## src/rtl/alu_unit.sv

```systemverilog
// Registered 4-function ALU: subtract, signed compare, logical shift, bit set/clear.
// One-cycle latency. Parity and one-hot flags are decoded from the registered result.
module alu_unit #(
  parameter int BITS = 8
) (
  input  logic            i_clk,
  input  logic            i_rst,
  input  logic [BITS-1:0] i_a,
  input  logic [BITS-1:0] i_b,
  input  logic [1:0]      i_op,
  output logic [BITS-1:0] o_out,
  output logic            o_ovf,
  output logic            o_ERR,
  output logic            o_even,
  output logic            o_single
);

  localparam int IDX_W = $clog2(BITS);

  typedef enum logic [1:0] {
    OP_SUB    = 2'b00,
    OP_CMP    = 2'b01,
    OP_SHIFT  = 2'b10,
    OP_BITCHG = 2'b11
  } op_e;

  // BITS always fits in BITS-1 bits for BITS >= 4, so this compare is exact.
  localparam logic [BITS-2:0] SHAMT_LIMIT = BITS[BITS-2:0];

  logic [BITS-1:0] out_d, out_q;
  logic            ovf_d, ovf_q;
  logic            err_d, err_q;

  logic [BITS-1:0]   diff;
  logic              shift_right;
  logic [BITS-2:0]   shamt;
  logic [2*BITS-1:0] shl_wide;
  logic [2*BITS-1:0] shr_wide;
  logic [IDX_W-1:0]  bit_idx;
  logic              bit_val;
  logic              idx_bad;

  always_comb begin
    diff        = i_a - i_b;
    shift_right = i_b[BITS-1];
    shamt       = i_b[BITS-2:0];
    // Double-width shifts keep the bits pushed out, which feed the data-lost flag.
    shl_wide    = {{BITS{1'b0}}, i_a} << shamt;
    shr_wide    = {i_a, {BITS{1'b0}}} >> shamt;
    bit_idx     = i_b[IDX_W-1:0];
    bit_val     = i_b[BITS-1];
    idx_bad     = |i_b[BITS-2:IDX_W];
  end

  // NOTE: every output of this block gets a default first so no latch is inferred
  // on paths that do not assign it.
  always_comb begin
    out_d = '0;
    ovf_d = 1'b0;
    err_d = 1'b0;
    unique case (op_e'(i_op))
      OP_SUB: begin
        out_d = diff;
        ovf_d = (i_a[BITS-1] != i_b[BITS-1]) && (diff[BITS-1] != i_a[BITS-1]);
      end
      OP_CMP: begin
        out_d[0] = $signed(i_a) > $signed(i_b);
      end
      OP_SHIFT: begin
        if (shamt >= SHAMT_LIMIT) begin
          err_d = 1'b1;
        end else if (shift_right) begin
          out_d = shr_wide[2*BITS-1:BITS];
          ovf_d = |shr_wide[BITS-1:0];
        end else begin
          out_d = shl_wide[BITS-1:0];
          ovf_d = |shl_wide[2*BITS-1:BITS];
        end
      end
      OP_BITCHG: begin
        if (idx_bad) begin
          err_d = 1'b1;
        end else begin
          out_d          = i_a;
          out_d[bit_idx] = bit_val;
        end
      end
      default: ;
    endcase
  end

  // NOTE: state registers use non-blocking assignments so every flop samples
  // pre-edge values regardless of block ordering.
  always_ff @(posedge i_clk) begin
    if (i_rst) begin
      out_q <= '0;
      ovf_q <= 1'b0;
      err_q <= 1'b0;
    end else begin
      out_q <= out_d;
      ovf_q <= ovf_d;
      err_q <= err_d;
    end
  end

  assign o_out    = out_q;
  assign o_ovf    = ovf_q;
  assign o_ERR    = err_q;
  assign o_even   = ~^out_q;
  assign o_single = (out_q != '0) && ((out_q & (out_q - 1'b1)) == '0);

endmodule

```

## config.mk

```make
export PLATFORM = ihp-sg13g2
export DESIGN_NAME = alu_unit
export DESIGN_NICKNAME = d
export VERILOG_FILES = /design/src/rtl/alu_unit.sv
export SDC_FILE = /design/constraint.sdc
export NUM_CORES = 1
export LEC_CHECK = 0
export ABC_CLOCK_PERIOD_IN_PS = 3000
export BUFFER_PORTS_ARGS = -buffer_cell sg13g2_buf_2
export CAP_MARGIN = 20
export CORE_MARGIN = 20
export CORE_UTILIZATION = 50
export CTS_CLUSTER_DIAMETER = 150
export CTS_CLUSTER_SIZE = 6
export DETAILED_ROUTE_END_ITERATION = 8
export PLACE_DENSITY = 0.7
export SLEW_MARGIN = 5
export SYNTH_ARGS = -nofsm -noshare
export SYNTH_HDL_FRONTEND = slang
export SYNTH_SLANG_ARGS = --single-unit
```

## constraint.sdc

```tcl
create_clock -name i_clk -period 3 [get_ports i_clk]
set_input_delay 0.15 -clock i_clk [delete_from_list [all_inputs] [get_ports i_clk]]
set_output_delay 0.15 -clock i_clk [all_outputs]
set_load 0.02 [all_outputs]
```

## ihp-sg13g2_excerpts/config.mk

```make
# Excerpt of ihp-sg13g2/config.mk
# The design's config.mk overrides what is set with ?=.
export DONT_USE_CELLS += \
sg13g2_lgcp_1 \
sg13g2_sighold \
sg13g2_slgcp_1 \
sg13g2_dfrbp_2
export CORE_MARGIN ?= 17.5
export PLACE_DENSITY ?= 0.65
export MIN_ROUTING_LAYER    ?= Metal2
export MAX_ROUTING_LAYER    ?= Metal5
```

## ihp-sg13g2_excerpts/tech.lef

```lef
# Excerpt of ihp-sg13g2/lef/sg13g2_tech.lef
LAYER Metal1
  TYPE ROUTING ;
  DIRECTION HORIZONTAL ;
  PITCH 0.42 ;
  WIDTH 0.16 ;
END Metal1
LAYER Metal2
  TYPE ROUTING ;
  DIRECTION VERTICAL ;
  PITCH 0.48 ;
  WIDTH 0.20 ;
END Metal2
LAYER Metal3
  TYPE ROUTING ;
  DIRECTION HORIZONTAL ;
  PITCH 0.42 ;
  WIDTH 0.20 ;
END Metal3
LAYER Metal4
  TYPE ROUTING ;
  DIRECTION VERTICAL ;
  PITCH 0.48 ;
  WIDTH 0.20 ;
END Metal4
LAYER Metal5
  TYPE ROUTING ;
  DIRECTION HORIZONTAL ;
  PITCH 0.42 ;
  WIDTH 0.20 ;
END Metal5
# Excerpt of ihp-sg13g2/lef/sg13g2_stdcell.lef
SITE CoreSite
  CLASS CORE ;
  SIZE 0.48 BY 3.78 ;
END CoreSite
```

## ihp-sg13g2_excerpts/setRC.tcl

```tcl
# Excerpt of ihp-sg13g2/setRC.tcl
# Resistance in kohm and capacitance in pF, per um of wire. Final timing uses extracted values instead.
set_layer_rc -layer Metal2 -resistance 2.53519E-03 -capacitance 1.69121E-04
set_layer_rc -layer Metal3 -resistance 1.54329E-03 -capacitance 1.82832E-04
set_layer_rc -layer Metal4 -resistance 6.31424E-04 -capacitance 1.66454E-04
set_layer_rc -layer Metal5 -resistance 6.84051E-04 -capacitance 8.57431E-05
set_wire_rc -signal -resistance 2.07259E-03 -capacitance 1.73072E-04
set_wire_rc -clock -resistance 2.48603E-03 -capacitance 1.44812E-04
```

## ihp-sg13g2_excerpts/cells.lib

```liberty
/* Excerpt of the cell library that the flow read, with its values unchanged. It holds, for a
   selection of cell families, the type with the most instances after synthesis of the first run. It
   also covers part of the worst setup path after synthesis of the first run. Delay tables are given
   for some arcs of that path. Everything else is left out. */
/* ihp-sg13g2/lib/sg13g2_stdcell_typ_1p20V_25C.lib */
library (sg13g2_stdcell_typ_1p20V_25C) {
  delay_model : table_lookup;
  capacitive_load_unit (1,pf);
  leakage_power_unit : "1pW";
  time_unit : "1ns";
  voltage_unit : "1V";
  input_threshold_pct_fall : 50;
  input_threshold_pct_rise : 50;
  nom_temperature : 25;
  nom_voltage : 1.2;
  output_threshold_pct_fall : 50;
  output_threshold_pct_rise : 50;
  slew_lower_threshold_pct_fall : 20;
  slew_lower_threshold_pct_rise : 20;
  slew_upper_threshold_pct_fall : 80;
  slew_upper_threshold_pct_rise : 80;
  operating_conditions (sg13g2_stdcell_typ_1p20V_25C) {
    process : 1;
    temperature : 25;
    voltage : 1.2;
  }
  lu_table_template (TIMING_DELAY_7x7ds1) {
    variable_1 : input_net_transition;
    variable_2 : total_output_net_capacitance;
  }
  cell (sg13g2_a21oi_1) {
    area : 9.072;
    cell_leakage_power : 114.477;
    pin (Y) {
      direction : "output";
      function : "!((A1*A2)+B1)";
      max_capacitance : 0.3;
    }
    pin (A1) {
      direction : "input";
      capacitance : 0.00301392;
    }
    pin (A2) {
      direction : "input";
      capacitance : 0.00304949;
    }
    pin (B1) {
      direction : "input";
      capacitance : 0.00287829;
    }
  }
  cell (sg13g2_and2_1) {
    area : 9.072;
    pin (X) {
      direction : "output";
      function : "(A*B)";
      max_capacitance : 0.3;
      timing () {
        related_pin : "B";
        timing_sense : positive_unate;
        timing_type : combinational;
        cell_rise (TIMING_DELAY_7x7ds1) {
          index_1 ("0.0186, 0.0966, 0.174, 0.3294, 0.6408, 1.263, 2.5074");
          index_2 ("0.001, 0.0234, 0.039, 0.0648, 0.108, 0.18, 0.3");
          values ( \
            "0.0708644, 0.139707, 0.183297, 0.254913, 0.374553, 0.573992, 0.906072", \
            "0.101782, 0.171414, 0.21506, 0.286705, 0.406499, 0.60576, 0.938076", \
            "0.12286, 0.19369, 0.237393, 0.309169, 0.428788, 0.628273, 0.960245", \
            "0.153264, 0.226618, 0.270243, 0.341977, 0.461873, 0.661303, 0.993491", \
            "0.194895, 0.275986, 0.319144, 0.390797, 0.510158, 0.709518, 1.04161", \
            "0.249501, 0.343695, 0.388548, 0.460117, 0.57928, 0.778562, 1.11102", \
            "0.321032, 0.436225, 0.485923, 0.559083, 0.679413, 0.879465, 1.2122" \
          );
        }
      }
    }
    pin (A) {
      direction : "input";
      capacitance : 0.00254256;
    }
    pin (B) {
      direction : "input";
      capacitance : 0.00253612;
    }
  }
  cell (sg13g2_buf_1) {
    area : 7.2576;
    cell_leakage_power : 110.317;
    pin (X) {
      direction : "output";
      function : "A";
      max_capacitance : 0.3;
    }
    pin (A) {
      direction : "input";
      capacitance : 0.00226339;
    }
  }
  cell (sg13g2_nand2_1) {
    area : 7.2576;
    cell_leakage_power : 81.2456;
    pin (Y) {
      direction : "output";
      function : "!(A*B)";
      max_capacitance : 0.3;
    }
    pin (A) {
      direction : "input";
      capacitance : 0.00288593;
    }
    pin (B) {
      direction : "input";
      capacitance : 0.00297812;
    }
  }
  cell (sg13g2_nor2_1) {
    area : 7.2576;
    cell_leakage_power : 82.9235;
    pin (Y) {
      direction : "output";
      function : "!(A+B)";
      max_capacitance : 0.3;
    }
    pin (A) {
      direction : "input";
      capacitance : 0.00304068;
    }
    pin (B) {
      direction : "input";
      capacitance : 0.00291906;
    }
  }
  cell (sg13g2_nor4_1) {
    area : 10.8864;
    pin (Y) {
      direction : "output";
      function : "!(A+B+C+D)";
      max_capacitance : 0.3;
      timing () {
        related_pin : "A";
        timing_sense : negative_unate;
        timing_type : combinational;
        cell_rise (TIMING_DELAY_7x7ds1) {
          index_1 ("0.0186, 0.0966, 0.174, 0.3294, 0.6408, 1.263, 2.5074");
          index_2 ("0.001, 0.0234, 0.039, 0.0648, 0.108, 0.18, 0.3");
          values ( \
            "0.11587, 0.382602, 0.56597, 0.868755, 1.37557, 2.22015, 3.62772", \
            "0.141161, 0.408673, 0.592505, 0.895954, 1.40331, 2.24826, 3.6561", \
            "0.158012, 0.427982, 0.612178, 0.915749, 1.42368, 2.26837, 3.67606", \
            "0.18102, 0.462158, 0.646941, 0.950795, 1.46273, 2.30383, 3.71338", \
            "0.208862, 0.519243, 0.710474, 1.01744, 1.52613, 2.37165, 3.78028", \
            "0.236476, 0.607658, 0.814623, 1.13724, 1.65633, 2.50466, 3.91235", \
            "0.267911, 0.735866, 0.97832, 1.33281, 1.88841, 2.76148, 4.1777" \
          );
        }
      }
    }
    pin (A) {
      direction : "input";
      capacitance : 0.00298675;
    }
    pin (B) {
      direction : "input";
      capacitance : 0.003003;
    }
    pin (C) {
      direction : "input";
      capacitance : 0.00297233;
    }
    pin (D) {
      direction : "input";
      capacitance : 0.00283259;
    }
  }
  cell (sg13g2_o21ai_1) {
    area : 9.072;
    cell_leakage_power : 126.64;
    pin (Y) {
      direction : "output";
      function : "!((A1+A2)*B1)";
      max_capacitance : 0.3;
    }
    pin (A1) {
      direction : "input";
      capacitance : 0.00337155;
    }
    pin (A2) {
      direction : "input";
      capacitance : 0.0033406;
    }
    pin (B1) {
      direction : "input";
      capacitance : 0.00320963;
    }
  }
}
```

## Word-level counts from Yosys, hierarchy flattened

Index checks and enable logic that the tools add are counted.

| word-level totals | value |
|---|---|
| register bits after elaboration | 10 |
| bits in latches | 0 |
| RAM bits | 0 |
| ROM bits | 0 |
| input port bits | 20 |
| output and inout bits | 12 |
| logic and storage cells | 41 |
| memories kept | 0 |

| cells by class | value |
|---|---|
| $add $sub $neg | 2 |
| multipliers | 0 |
| divide/modulo/power cells | 0 |
| magnitude comparators | 4 |
| eq/ne operators | 5 |
| shift operators | 2 |
| muxes and demuxes | 14 |
| bitwise gates (word level) | 1 |
| reductions and logical operators | 10 |

Operators by type and width:

| operator | count |
|---|---|
| 2-to-1 mux 8 bit | 3 |
| one-hot mux 7 bit (3 select lines) | 1 |
| OR reduction 8 bit | 2 |
| left shift 8 x 7 -> 16 bit | 1 |
| >> shifter 16 x 7 -> 16 bit | 1 |
| AND 8 bit | 1 |
| bitwise mux 8 bit | 1 |
| > comparator 8 bit | 1 |
| logical NOT 8 bit | 1 |
| nonzero test 8 bit | 1 |
| XNOR reduction 8 bit | 1 |
| subtractor 8 x 1 -> 8 bit (second input constant) | 1 |
| subtractor 8 bit | 1 |
| greater-or-equal comparator 7 x 4 -> 1 bit (second input constant) | 1 |
| 2-to-1 mux 1 bit | 5 |
| equality test 2 bit (second input constant) | 2 |
| less-than comparator 3 x 4 -> 1 bit (second input constant) | 1 |
| one-hot mux 1 bit (2 select lines) | 2 |
| one-hot mux 1 bit (4 select lines) | 1 |
| OR reduction 4 bit | 1 |
| demux 1 bit (select 3 bit) | 1 |
| greater-or-equal comparator 3 x 1 -> 1 bit (second input constant) | 1 |
| logical AND 1 bit | 3 |
| equality test 2 x 1 -> 1 bit (second input constant) | 1 |
| other kinds (2) | 3 |

## Depth between registers and ports, before layout

Gate-level depths: netlist of the first run.

| depth | value |
|---|---|
| word-level depth | 7 |
| gate-level depth with buffers | 10 |

## Worst setup path before layout of the first run

Ideal clock, no wire load.

| path | value |
|---|---|
| kind | reg2out |
| start point | reg out_q[2] (netlist: o_out[2]) |
| end point | out o_single |
| data arrival time | 1027 ps |
| setup slack | 1823 ps |
| cell stages (with the launch flop) | 8 |
| buffers on the path | 0 |
| cell sequence | dfrbpq_1 > nor4_1 > nor2b_1 > and2_1 > nor3_1 > a21oi_1 > o21ai_1 > a21oi_1 |

| on the way | value |
|---|---|
| word-level cells in the longest chain between the ends | 4 |
| elaborated cells between the ends (all ways) | 5 |
| classes of those cells | add/sub (1); bitwise (1); reduce/logical (3) |

Ends and longest elaborated chain:

| item | RTL line | RTL |
|---|---|---|
| start: declaration | 30 | `logic [BITS-1:0] out_d, out_q;` |
| start signal: assignment | 100 | `out_q <= out_d;` |
| subtractor 8 x 1 -> 8 bit | 110 | `assign o_single = (out_q != '0) && ((out_q & (out_q - 1'b1)) == '0);` |
| AND 8 bit | 110 |  |
| logical NOT 8 bit | 110 |  |
| logical AND 1 bit (*) | 110 |  |
| end: declaration | 15 | `output logic o_single` |

Mark *: on every way between the ends. The rest lies on a longest branch, timed or not.

## Final worst setup path of the first run

| path | value |
|---|---|
| start point | reg out_q[3] (netlist: o_out[3]) |
| end point | out o_single |

The elaborated chain is that of the path after synthesis.

## The excerpt's cells in the synthesized netlist of the first run

Instances and area:

| cell type | count | area (µm²) |
|---|---|---|
| nor2_1 | 38 | 275.8 |
| a21oi_1 | 28 | 254.0 |
| o21ai_1 | 26 | 235.9 |
| buf_1 | 19 | 137.9 |
| nand2_1 | 18 | 130.6 |
| nor4_1 | 11 | 119.8 |
| and2_1 | 7 | 63.5 |
| other types (28) | 156 | 2251.4 |
| total | 303 | 3468.9 |

## Worst setup path after synthesis of the first run, arc by arc

Ideal clock, no wire load.

| start of the path | value |
|---|---|
| kind | reg2out |
| launch clock arrival | 0.0000 ns |

Arcs:

| cell type | timing arc | transitions | input transition (ns) | load capacitance (pF) | arc delay (ns) |
|---|---|---|---|---|---|
| dfrbpq_1 | CLK->Q | rise->fall | 0.0000 | 0.0314 | 0.2179 |
| nor4_1 | A->Y | fall->rise | 0.1026 | 0.0053 | 0.1938 |
| nor2b_1 | B_N->Y | rise->rise | 0.1587 | 0.0088 | 0.1683 |
| and2_1 | B->X | rise->rise | 0.1019 | 0.0030 | 0.1095 |
| nor3_1 | B->Y | rise->fall | 0.0308 | 0.0028 | 0.0360 |
| a21oi_1 | B1->Y | fall->rise | 0.0492 | 0.0035 | 0.0704 |
| o21ai_1 | A2->Y | rise->fall | 0.0611 | 0.0028 | 0.0601 |
| a21oi_1 | B1->Y | fall->rise | 0.0502 | 0.0200 | 0.1714 |

| at the end point | value |
|---|---|
| data arrival time | 1.0273 ns |
| required time | 2.8500 ns |
| setup slack | 1.8227 ns |

==> impl_results.md, run 1 <==
- Status: finished, final reports clean
- Synth cell types: 35
- CTS tree: done
- DR WL Metal4: 375 um
- Final net count: between 300 and 400
- Io pins: 32
- Routed wire length per instance: about 23 um
- Share of cells above drive strength 1: 11.7%
- Vias: 2261
- Post-CTS setup buffers: 0
- Cell mode on critical path: a21oi_1
- DP Cell Count: between 300 and 400
- Crit path cell chain: nor4_1 -> nor2b_1 -> and2_1 -> nor3_1 -> a21oi_1 -> o21ai_1 -> a21oi_1 -> buf_2
- Slew Limit Headroom: roughly 89%
- Final Max Tran Viols: 0
- RSZ-0062 raised after global routing: false
- Hold Buf Count CTS: 0
- CP endpoint kind: output pin
- Top_reg_cell synth: dfrbpq_1
- Post-synth top cells: nor2_1 (38), a21oi_1 (28), o21ai_1 (26)
- Crit-path max cell delay: 250 ps
- Vert. Die Dim: 123 um
- Cell Area, Synth: 3470 um^2
- Sw frac: 31.1%
- Fillers: between 300 and 400
- RePlAce Congestion: 0.526
- Total Routed Length: about 8000 um
- CTS clk-pin slew, worst paths: roughly 40 ps
- Post-synthesis mux area share: 8.94%
- CTS H-tree depth: 1
- Final Core Density: about three fifths
- Synth warn: 1
- Mean Syn Cell Area: roughly 11 um^2
- Cells taking the most area after synthesis: dfrbpq_1 (14%), nor2_1 (8.0%), mux2_1 (7.8%)
- Clock power frac: between 10 and 15%
- Port Buffers: 31
- Least-Margin Pin Slew: 281 ps
- Vias/cell: around 6.4
- Worst path bufs/invs: 1
- F_max: approximately 0.7 GHz
- Worst Hold Class: in -> reg
- Hpwl dp: 6650 um
- Setup crit start kind: register
- Core box area: 6590 um^2
- Max IR drop VDD: 0.000672 V
- Share of the synthesized area in the top cell type: 14.1%
- Post-Layout Cell Count: roughly 350
- Fraction of the cycle the final worst path needs: around half
- Max-fanout violation count: 0
- Initial Utilization: between 50% and 60%
- Die ar.: 15200 um^2
- CTS Root Cell: buf_4
- Top delay family on crit path: simple AND/OR/NAND/NOR gates
- Seq/Total Area, Yosys: 14.1%
- Inserted Diodes: 0
- Layout area overhead: 10.7%
- Metal2 WL: 4200 um
- XOR/XNOR Fraction of Synth Area: 7.53%
- Synth Instances: slightly above 300
- Gr usage total: between 7 and 8%
- Initial antenna violation count: 0
- Fin worst setup slack: approximately 1500 ps
- CP Max Fanout: 5
- P per Cell Area: roughly 110 nW/um^2
- Setup WS pre-CTS: roughly 1400 ps
- Grt ovf: 0
- 1st-pass router iterations: 4
- Lkg Pwr: about 180 nW
- Clock tree buffer depth: 2
- Tapcells inserted: 0
- DR DRC count: 0
- Pin count of the biggest net entering global routing: 9
- Die Span X: 123 um
- Combinational share of power: about two fifths
- CP Data Arrival Time: between 1000 and 1500 ps
- Worst Hold Slack: between 100 and 150 ps
- Compound-Gate Fraction of Synth Area: between 20% and 30%
- Row count: 21
- DRT iter0 DRCs: about 150
- Simple-Gate Fraction of Synth Area: a little under two fifths
- Most frequent cell after synthesis: nor2_1
- P_int: 0.298 mW
- Final hold vios: 0
- Clock sinks: 10
- Final setup vio count: 0
- Yosys top cell by area: dfrbpq_1
- Slowest CP cell: nor4_1
- Setup TNS: 0 ps
- Fin crit period: between 1000 and 1500 ps
- Register share of total power: a little over two fifths
- Net Switching: ~0.13 mW
- Post-CTS sizing: 0
- Number of global-route vias before repair: about 2200
- DR WL Metal3: about 3600 um
- First-pass GRT wire length: roughly 13000 um
- Crit Path Category: reg -> out
- TritonCTS buffer count: 3
- Largest family of logic cells by synthesized area: simple AND/OR/NAND/NOR gates
- Max Cap Viol: 0
- Post-route ant nets: 0
- Worst Path Required: between 2000 and 3000 ps
- #FFs+latches synth: 10
==> cells by family after synthesis <==
kind of cell | after synthesis
buf+inv | 35
simple gates | 147
flops | 10
compound gates | 76
other cells | 1
xor+xnor | 18
mux | 16
==> cell usage in the layout, fill, tap and decap left out <==
| cell | netlist | final |
|---|---|---|
| nor2_2 | 1 | 1 |
| a21o_2 | 1 | 1 |
| inv_1 | 9 | 9 |
| nand2_1 | 18 | 18 |
| nor2_1 | 38 | 38 |
| nor3_1 | 10 | 10 |
| xor2_1 | 4 | 4 |
| and4_1 | 4 | 4 |
| a21oi_2 | 1 | 1 |
| a21oi_1 | 28 | 28 |
| and2_1 | 7 | 7 |
| inv_2 | 1 | 1 |
| mux4_1 | 1 | 1 |
| xnor2_1 | 14 | 14 |
| and3_1 | 3 | 3 |
| a22oi_1 | 7 | 7 |
| mux2_1 | 15 | 15 |
| or2_1 | 2 | 2 |
| nor2b_1 | 7 | 7 |
| nand3_1 | 15 | 15 |
| nand3b_1 | 5 | 5 |
| nor4_1 | 11 | 11 |
| or3_1 | 1 | 1 |
| dfrbpq_1 | 10 | 10 |
| o21ai_1 | 26 | 26 |
| nand4_1 | 5 | 5 |
| nand2b_2 | 2 | 2 |
| nor2b_2 | 1 | 1 |
| a21o_1 | 4 | 4 |
| a221oi_1 | 9 | 9 |
| buf_2 | 3 | 31 |
| tiehi | 1 | 10 |
| buf_1 | 19 | 30 |
| nand2b_1 | 17 | 17 |
| buf_4 | 0 | 3 |
==> metrics by stage <==
| step | power [mW] | area [um^2] |
|---|---|---|
| global placement | 0.368 | 3800 |
| CTS | 0.434 | 3840 |
| finish | 0.433 | 3840 |
| detailed placement | 0.369 | 3800 |
| global route | 0.457 | 3840 |
| floorplan | 0.319 | 3530 |
==> final cells by class <==
| class | instances | area (um^2) | share of cell area [%] |
|---|---|---|---|
| tie | 10 | 72.6 | 1.89 |
| sequential | 10 | 490 | 12.8 |
| clock buffer | 3 | 43.5 | 1.13 |
| inverter | 10 | 56.2 | 1.46 |
| timing repair buffer | 61 | 499 | 13.0 |
| multi-input combinational | 257 | 2680 | 69.8 |
==> registers in the layout, summed over array words and instances, names as in the netlist <==
register	count
o_out	8
o_ovf	1
o_ERR	1
==> power groups by stage <==
stage	logic, mW	registers, mW	clock network, mW
after global placement	0.176	0.192	0
after floorplan	0.124	0.195	0
after CTS	0.177	0.190	0.0660
after global routing	0.197	0.191	0.0698
final	0.179	0.190	0.0633
after detailed placement	0.177	0.192	0
==> final timing paths <==
| kind | start | to | depth (start not counted) |
|---|---|---|---|
| worst max-delay path | o_out[3]$_SDFF_PP0_ | o_single | 8 |
| worst min-delay path | i_rst | o_out[0]$_SDFF_PP0_ | 2 |
==> routing by layer <==
layer	GRT usage, %	share of wire, %	vias up
Metal5	0	0	-
Metal4	0	4.6	0
Metal3	11.1	44	90
Metal2	19.3	51	1002
Metal1	-	-	1169
No activity file was read; power rests on OpenSTA's default activity.
==> run 2, diff against run 1 <==
ABC_AREA = 1   (was default)
ABC_CLOCK_PERIOD_IN_PS = 1250   (was 3000)
PLACE_DENSITY = 0.74   (was 0.7)
clock period = 1.25 ns   (was 3 ns; I/O delays follow)
==> run 2 against run 1 <==
  * Utilization increased by 5.1 points
  * Design area fell by 9.6%
  * Combinational power increased by 99%
==> impl_results.md, run 2 <==
- CP endpoint kind: register
- Port Buffers: 31 (unchanged)
- Tapcells inserted: 0 (unchanged)
- Most frequent cell after synthesis: nand2_1
- DRT iter0 DRCs: 131 (-13%)
- Routed wire length per instance: 20.7 um (-11%)
- Post-route ant nets: 0 (unchanged)
- DR WL Metal3: 3380 um (-5.9%)
- DP Cell Count: 353 (+1.4%)
- Number of flip-flops in the largest register: 8 (unchanged)
- Crit Path Category: in -> reg
- Most frequent cells in the layout: nand2_1 (46), nor2_1 (40), inv_1 (37)
- Post-CTS setup buffers: 0 (unchanged)
- Mean Syn Cell Area: 10.2 um^2 (-11%)
- Clock tree buffer depth: 2 (unchanged)
- Vert. Die Dim: 117 um (-5.5%)
- Clock sinks: 10 (unchanged)
- Worst Hold Class: in -> reg
- F_max: between 0.8 and 0.9 GHz
- Least-Margin Pin Slew: 342 ps (+61.1 ps)
- Clock power frac: 16.0% (+1.4 points)
- Total power: 0.963 mW (+120%)
- Share of the synthesized area in the top cell type: 16.7% (+2.6 points)
- P_int: 0.669 mW (+120%)
- 1st-pass router iterations: 4 (unchanged)
- CP startpoint: i_b[0]
- Final Instance Area: 3470 um^2 (-9.6%)
- CTS H-tree depth: 1 (unchanged)
- Grt ovf: 0 (unchanged)
- Fin worst setup slack: 107 ps (-1440 ps)
- Post-Layout Cell Count: 358 (+2.0%)
- Seq/Total Area, Yosys: 16.7% (+2.6 points)
- Register share of total power: 47.0% (+3.0 points)
- Io pins: 32 (unchanged)
- Yosys top cell by area: dfrbpq_1
- CTS Root Cell: buf_4
- Net Switching: 0.293 mW (+120%)
- Fraction of the cycle the final worst path needs: between 90% and 100%
- Slew Limit Headroom: 86.4% (-2.4 points)
- Synth warn: 1 (unchanged)
- Commonest non-fill, non-tap cell in the layout: nand2_1
- Max-fanout violation count: 0 (unchanged)
- Vias/cell: 5.75 (-11%)
- Die Span X: 117 um (-5.5%)
- Vias: 2057 (-9.0%)
- Max Cap Viol: 0 (unchanged)
- Pin count of the biggest net entering global routing: 9 (unchanged)
- Hold Buf Count CTS: 0 (unchanged)
- Total Routed Length: 7400 um (-9.4%)
- Synth cell types: 29 (-17%)
- Post-CTS sizing: 0 (unchanged)
- DR DRC count: 0 (unchanged)
- Initial antenna violation count: 0 (unchanged)
- Combinational share of power: 36.9% (-4.4 points)
- RePlAce Congestion: 0.507 (-3.5%)
- CP Max Fanout: 5 (unchanged)
- Top_reg_cell synth: dfrbpq_1
- Hold path startpoint: i_rst
- Layout area overhead: 18.4%
- Cell Area, Synth: 2930 um^2 (-15%)
- P per Cell Area: 277 nW/um^2 (+150%)
- Synth Instances: 287 (-5.3%)
- Final net count: 380 (+1.9%)
- #FFs+latches synth: 10 (unchanged)
- Setup crit start kind: input pin
- Share of cells above drive strength 1: 13.7% (+2.0 points)
- Worst Path Required: 1290 ps (-1560 ps)
- Max IR drop VDD: 0.00393 V (+480%)
- TritonCTS buffer count: 3 (unchanged)
- Final hold vios: 0 (unchanged)
- Setup WS pre-CTS: -67.5 ps (-1500 ps)
- Die ar.: 13600 um^2 (-11%)
- Area after DPL: 3410 um^2 (-10%)
- CP Data Arrival Time: 1180 ps (-120 ps)
- Gr usage total: 7.64% (+0.31 points)
- DR WL Metal4: 337 um (-10%)
- Initial Utilization: 53.5% (+0.86 points)
- Hpwl dp: 6340 um (-4.7%)
- Number of global-route vias before repair: 2051 (-7.0%)
- Core box area: 5480 um^2 (-17%)
- First-pass GRT wire length: 12300 um (-8.5%)
- Status: finished, final reports clean
- Final Max Tran Viols: 0 (unchanged)
- Sw frac: 30.5% (-0.65 points)
- Lkg Pwr: 130 nW (-30%)
- Cells taking the most area after synthesis: dfrbpq_1 (17%), nand2_1 (11%), nor2_1 (9.9%)
- Fin crit period: around 1100 ps
- Post-synth top cells: nand2_1 (46), nor2_1 (40), inv_1 (37)
- CTS tree: done
- Setup TNS: 0 ps (unchanged)
- Final setup vio count: 0 (unchanged)
- Inserted Diodes: 0 (unchanged)
- Row count: 19 (-9.5%)
- Metal2 WL: 3680 um (-12%)
- CTS clk-pin slew, worst paths: 40 ps (about the same)
[run 2: changes by cell type in the layout (fill, tap and decap cells not counted), sizes merged, moves of 5 or more]
cell    previous run  this run
xnor2             14         7
mux2              15         3
nand2             18        52
buf               64        69
nand2b            19         5
nand3             15        23
inv               10        42
nor4              11         4
[run 2: metal layers]
metal / vias to the layer above / part of all wire (%) / global-route usage, %
Metal1: 1091 / - / -
Metal2: 899 / 50 / 19.4
Metal3: 67 / 46 / 12.1
Metal4: 0 / 4.6 / 0
Metal5: - / 0 / 0
[run 2: metrics by stage]
| stage | hold slack [ps] | util [%] |
|---|---|---|
| after detailed placement | 202 | 62.3 |
| final | 35.4 | 63.4 |
| after CTS | 28.0 | 63.1 |
| after global placement | 201 | 62.3 |
| after global routing | 28.3 | 63.4 |
| after floorplan | 115 | - |
[run 2: kinds of logic (layout without fill, tap and decap cells)]
| family | count (synthesis) | after routing | share of synthesized area (%) |
|---|---|---|---|
| other | 1 | 10 | 0.248 |
| flip-flops | 10 | 10 | 16.7 |
| AND/OR/NAND/NOR | 155 | 155 | 44.0 |
| buffers and inverters | 49 | 111 | 13.0 |
| multiplexers | 3 | 3 | 1.86 |
| AO/OA/AOI/OAI | 62 | 62 | 20.7 |
| XOR/XNOR | 7 | 7 | 3.47 |
[run 2: final cells by class]
type,instances,area (um^2)
Multi-Input combinational cell,227,2050
Tie cell,10,72.6
Inverter,42,276
Timing Repair Buffer,66,537
Fill cell,362,2010
Clock buffer,3,43.5
Sequential cell,10,490
[run 2: worst paths after layout]
| path | cells past startpoint | slack (ps) | to |
|---|---|---|---|
| min | 2 | 40 | o_out[0]$_SDFF_PP0_ |
| max | 11 | 110 | o_out[6]$_SDFF_PP0_ |
[run 2: critical path, stage by stage]
cell and delay (ps):
buf_2 120, inv_16 40, buf_1 80, nand2_2 70, buf_1 120, o21ai_1 200, a21oi_1 110, nand2b_1 100
a221oi_1 130, nor2b_1 80, a21oi_1 70
[run 2: power by group through the flow]
stage          sequential [mW]  combinational [mW]  clock (mW)
2_1_floorplan            0.464               0.223           0
3_3_place_gp             0.458               0.345           0
3_5_place_dp             0.458               0.349           0
4_1_cts                  0.453               0.351       0.156
5_1_grt                  0.453               0.394       0.170
6_report                 0.453               0.356       0.154
==> run 3, diff against run 2 <==
ABC_AREA = default   (was 1)
PLACE_DENSITY = 0.75   (was 0.74)
==> run 3 against run 2 <==
  * Die area increased by 12%
  * Global-route usage increased by 0.20 points
  * Total power is 14% higher
  * Non-clock buffer count rose by 37
  * Critical endpoint is now o_single
  * Largest cell class unchanged
  * Highest routed layer unchanged
==> impl_results.md, run 3 (synthesis results as in run 1) <==
- Final Max Tran Viols: 0 (unchanged)
- Most frequent cells in the layout: buf_1 (59), buf_2 (42), nor2_1 (38)
- Clock sinks: 10 (unchanged)
- Routed wire length per instance: 23.1 um (+12%)
- RSZ-0062 raised after global routing: true
- Fraction of the cycle the final worst path needs: 98.8% (+7.4 points)
- DP Cell Count: 386 (+9.3%)
- Final net count: 415 (+9.2%)
- First-pass GRT wire length: 14200 um (+15%)
- Layout area overhead: 22.3%
- Hpwl dp: 7440 um (+17%)
- Share of cells above drive strength 1: 16.0% (+2.3 points)
- F_max: 0.809 GHz (-7.5%)
- CTS Root Cell: buf_4
- CTS clk-pin slew, worst paths: 40 ps (about the same)
- DR DRC count: 0 (unchanged)
- CP Data Arrival Time: 1170 ps (about the same)
- Final Instance Area: 4240 um^2 (+22%)
- P per Cell Area: 258 nW/um^2 (-6.9%)
- Least-Margin Pin Slew: 264 ps (-78.0 ps)
- Io pins: 32 (unchanged)
- Max-fanout violation count: 0 (unchanged)
- CTS tree: done
- Worst Path Required: 1190 ps (-100 ps)
- Gr usage total: 7.84% (+0.20 points)
- Final setup vio count: 0 (unchanged)
- Grt ovf: 0 (unchanged)
- Post-route ant nets: 0 (unchanged)
- Post-Layout Cell Count: 393 (+9.8%)
- Fin crit period: 1240 ps (+92.9 ps)
- Crit path cell chain: nor4_2 -> nor2b_2 -> nand2b_1 -> o21ai_1 -> o21ai_1 -> a21oi_1 -> buf_2
- 1st-pass router iterations: 4 (unchanged)
- Slowest CP cell: dfrbpq_2
- Slew Limit Headroom: 89.5% (+3.1 points)
- Die Span X: 123 um (+5.8%)
- Vias: 2483 (+21%)
- Lkg Pwr: 164 nW (+26%)
- CTS H-tree depth: 1 (unchanged)
- Initial antenna violation count: 0 (unchanged)
- Metal2 WL: 4470 um (+21%)
- Pin count of the biggest net entering global routing: 9 (unchanged)
- Total Routed Length: 9060 um (+23%)
- Initial Utilization: 52.6% (-0.86 points)
- Cell mode on critical path: o21ai_1
- Vias/cell: 6.32 (+10%)
- Commonest non-fill, non-tap cell in the layout: buf_1
- Worst Hold Slack: 61.6 ps (+26.2 ps)
- CP endpoint kind: output pin
- Vert. Die Dim: 123 um (+5.8%)
- Core box area: 6590 um^2 (+20%)
- Setup crit start kind: register
- Clock tree buffer depth: 2 (unchanged)
- Worst Hold Class: in -> reg
- CP Max Fanout: 3 (-2)
- TritonCTS buffer count: 3 (unchanged)
- Tapcells inserted: 0 (unchanged)
- Crit Path Category: reg -> out
- Die ar.: 15200 um^2 (+12%)
- Row count: 21 (+2)
- DR WL Metal4: 871 um (+160%)
- Port Buffers: 31 (unchanged)
- Max Cap Viol: 0 (unchanged)
- Final hold vios: 0 (unchanged)
- Total power: 1.10 mW (+14%)
- Area after DPL: 4130 um^2 (+21%)
- Crit-path max cell delay: 190 ps (about the same)
- Number of global-route vias before repair: 2361 (+15%)
- Status: finished, final reports clean
- Number of flip-flops in the largest register: 8 (unchanged)
- Max IR drop VDD: 0.00356 V (-9.3%)
- Uppermost layer routed: Metal4
- Inserted Diodes: 0 (unchanged)
- Fin worst setup slack: 14.6 ps (-92.9 ps)
- Setup WS pre-CTS: -58.6 ps (+8.88 ps)
- DR WL Metal3: 3720 um (+10%)
- RePlAce Congestion: 0.514 (+1.4%)
- DRT iter0 DRCs: 136 (+3.8%)
## run 3: cell count changes in the layout (fill, tap and decap cells not counted), sizes merged, moves of 7 or more
cell    delta
nand2b    +14
nor4       +7
mux2      +12
nand3      -8
xnor2      +7
buf       +37
nand2     -34
inv       -32
## run 3: final cells by class
type / count / area, um^2
multi-input cells: 257 / 2720
fillers: 384 / 2350
repair buffers: 103 / 856
flip-flops and latches: 10 / 497
tie cells: 10 / 72.6
inverters: 10 / 56.2
clock buffers: 3 / 43.5
## run 3: what timing repair did
action | in CTS | in global routing
pin swaps | 2 | 2
setup buffers | 4 | 0
endpoints found under the setup margin | 1 | 2
resized for setup | 5 | 4
hold buffers | 0 | 0
## run 3: where the power goes
part / switching [mW] / internal, mW
logic: 0.275 / 0.211
registers: 0.00749 / 0.451
clock network: 0.0644 / 0.0879
## run 3: per-stage QoR
stage | setup TNS, ps | utilization [%]
after floorplan | 0 | -
after global placement | -27.1 | 62.6
after detailed placement | -167 | 62.6
after CTS | 0 | 64.0
after global routing | -76.5 | 64.4
final | 0 | 64.4
## run 3: final timing paths
| path | from | to | slack, ps | cells past startpoint |
|---|---|---|---|---|
| worst min-delay path | i_rst | o_out[0]$_SDFF_PP0_ | 60 | 2 |
| worst max-delay path | o_out[1]$_SDFF_PP0_ | o_single | 10 | 7 |
## run 3: metal layers
layer   vias up  global-route usage (%)
Metal5        -                       0
Metal4        0                   0.953
Metal3      116                    11.4
Metal2     1105                    20.2
Metal1     1262                       -
## run 3: worst max-delay path: cells and delay by family (launching register included)
family | cells | cell delay (ps)
flops | 1 | 190
simple gates | 3 | 420
buf+inv | 1 | 120
compound gates | 3 | 290
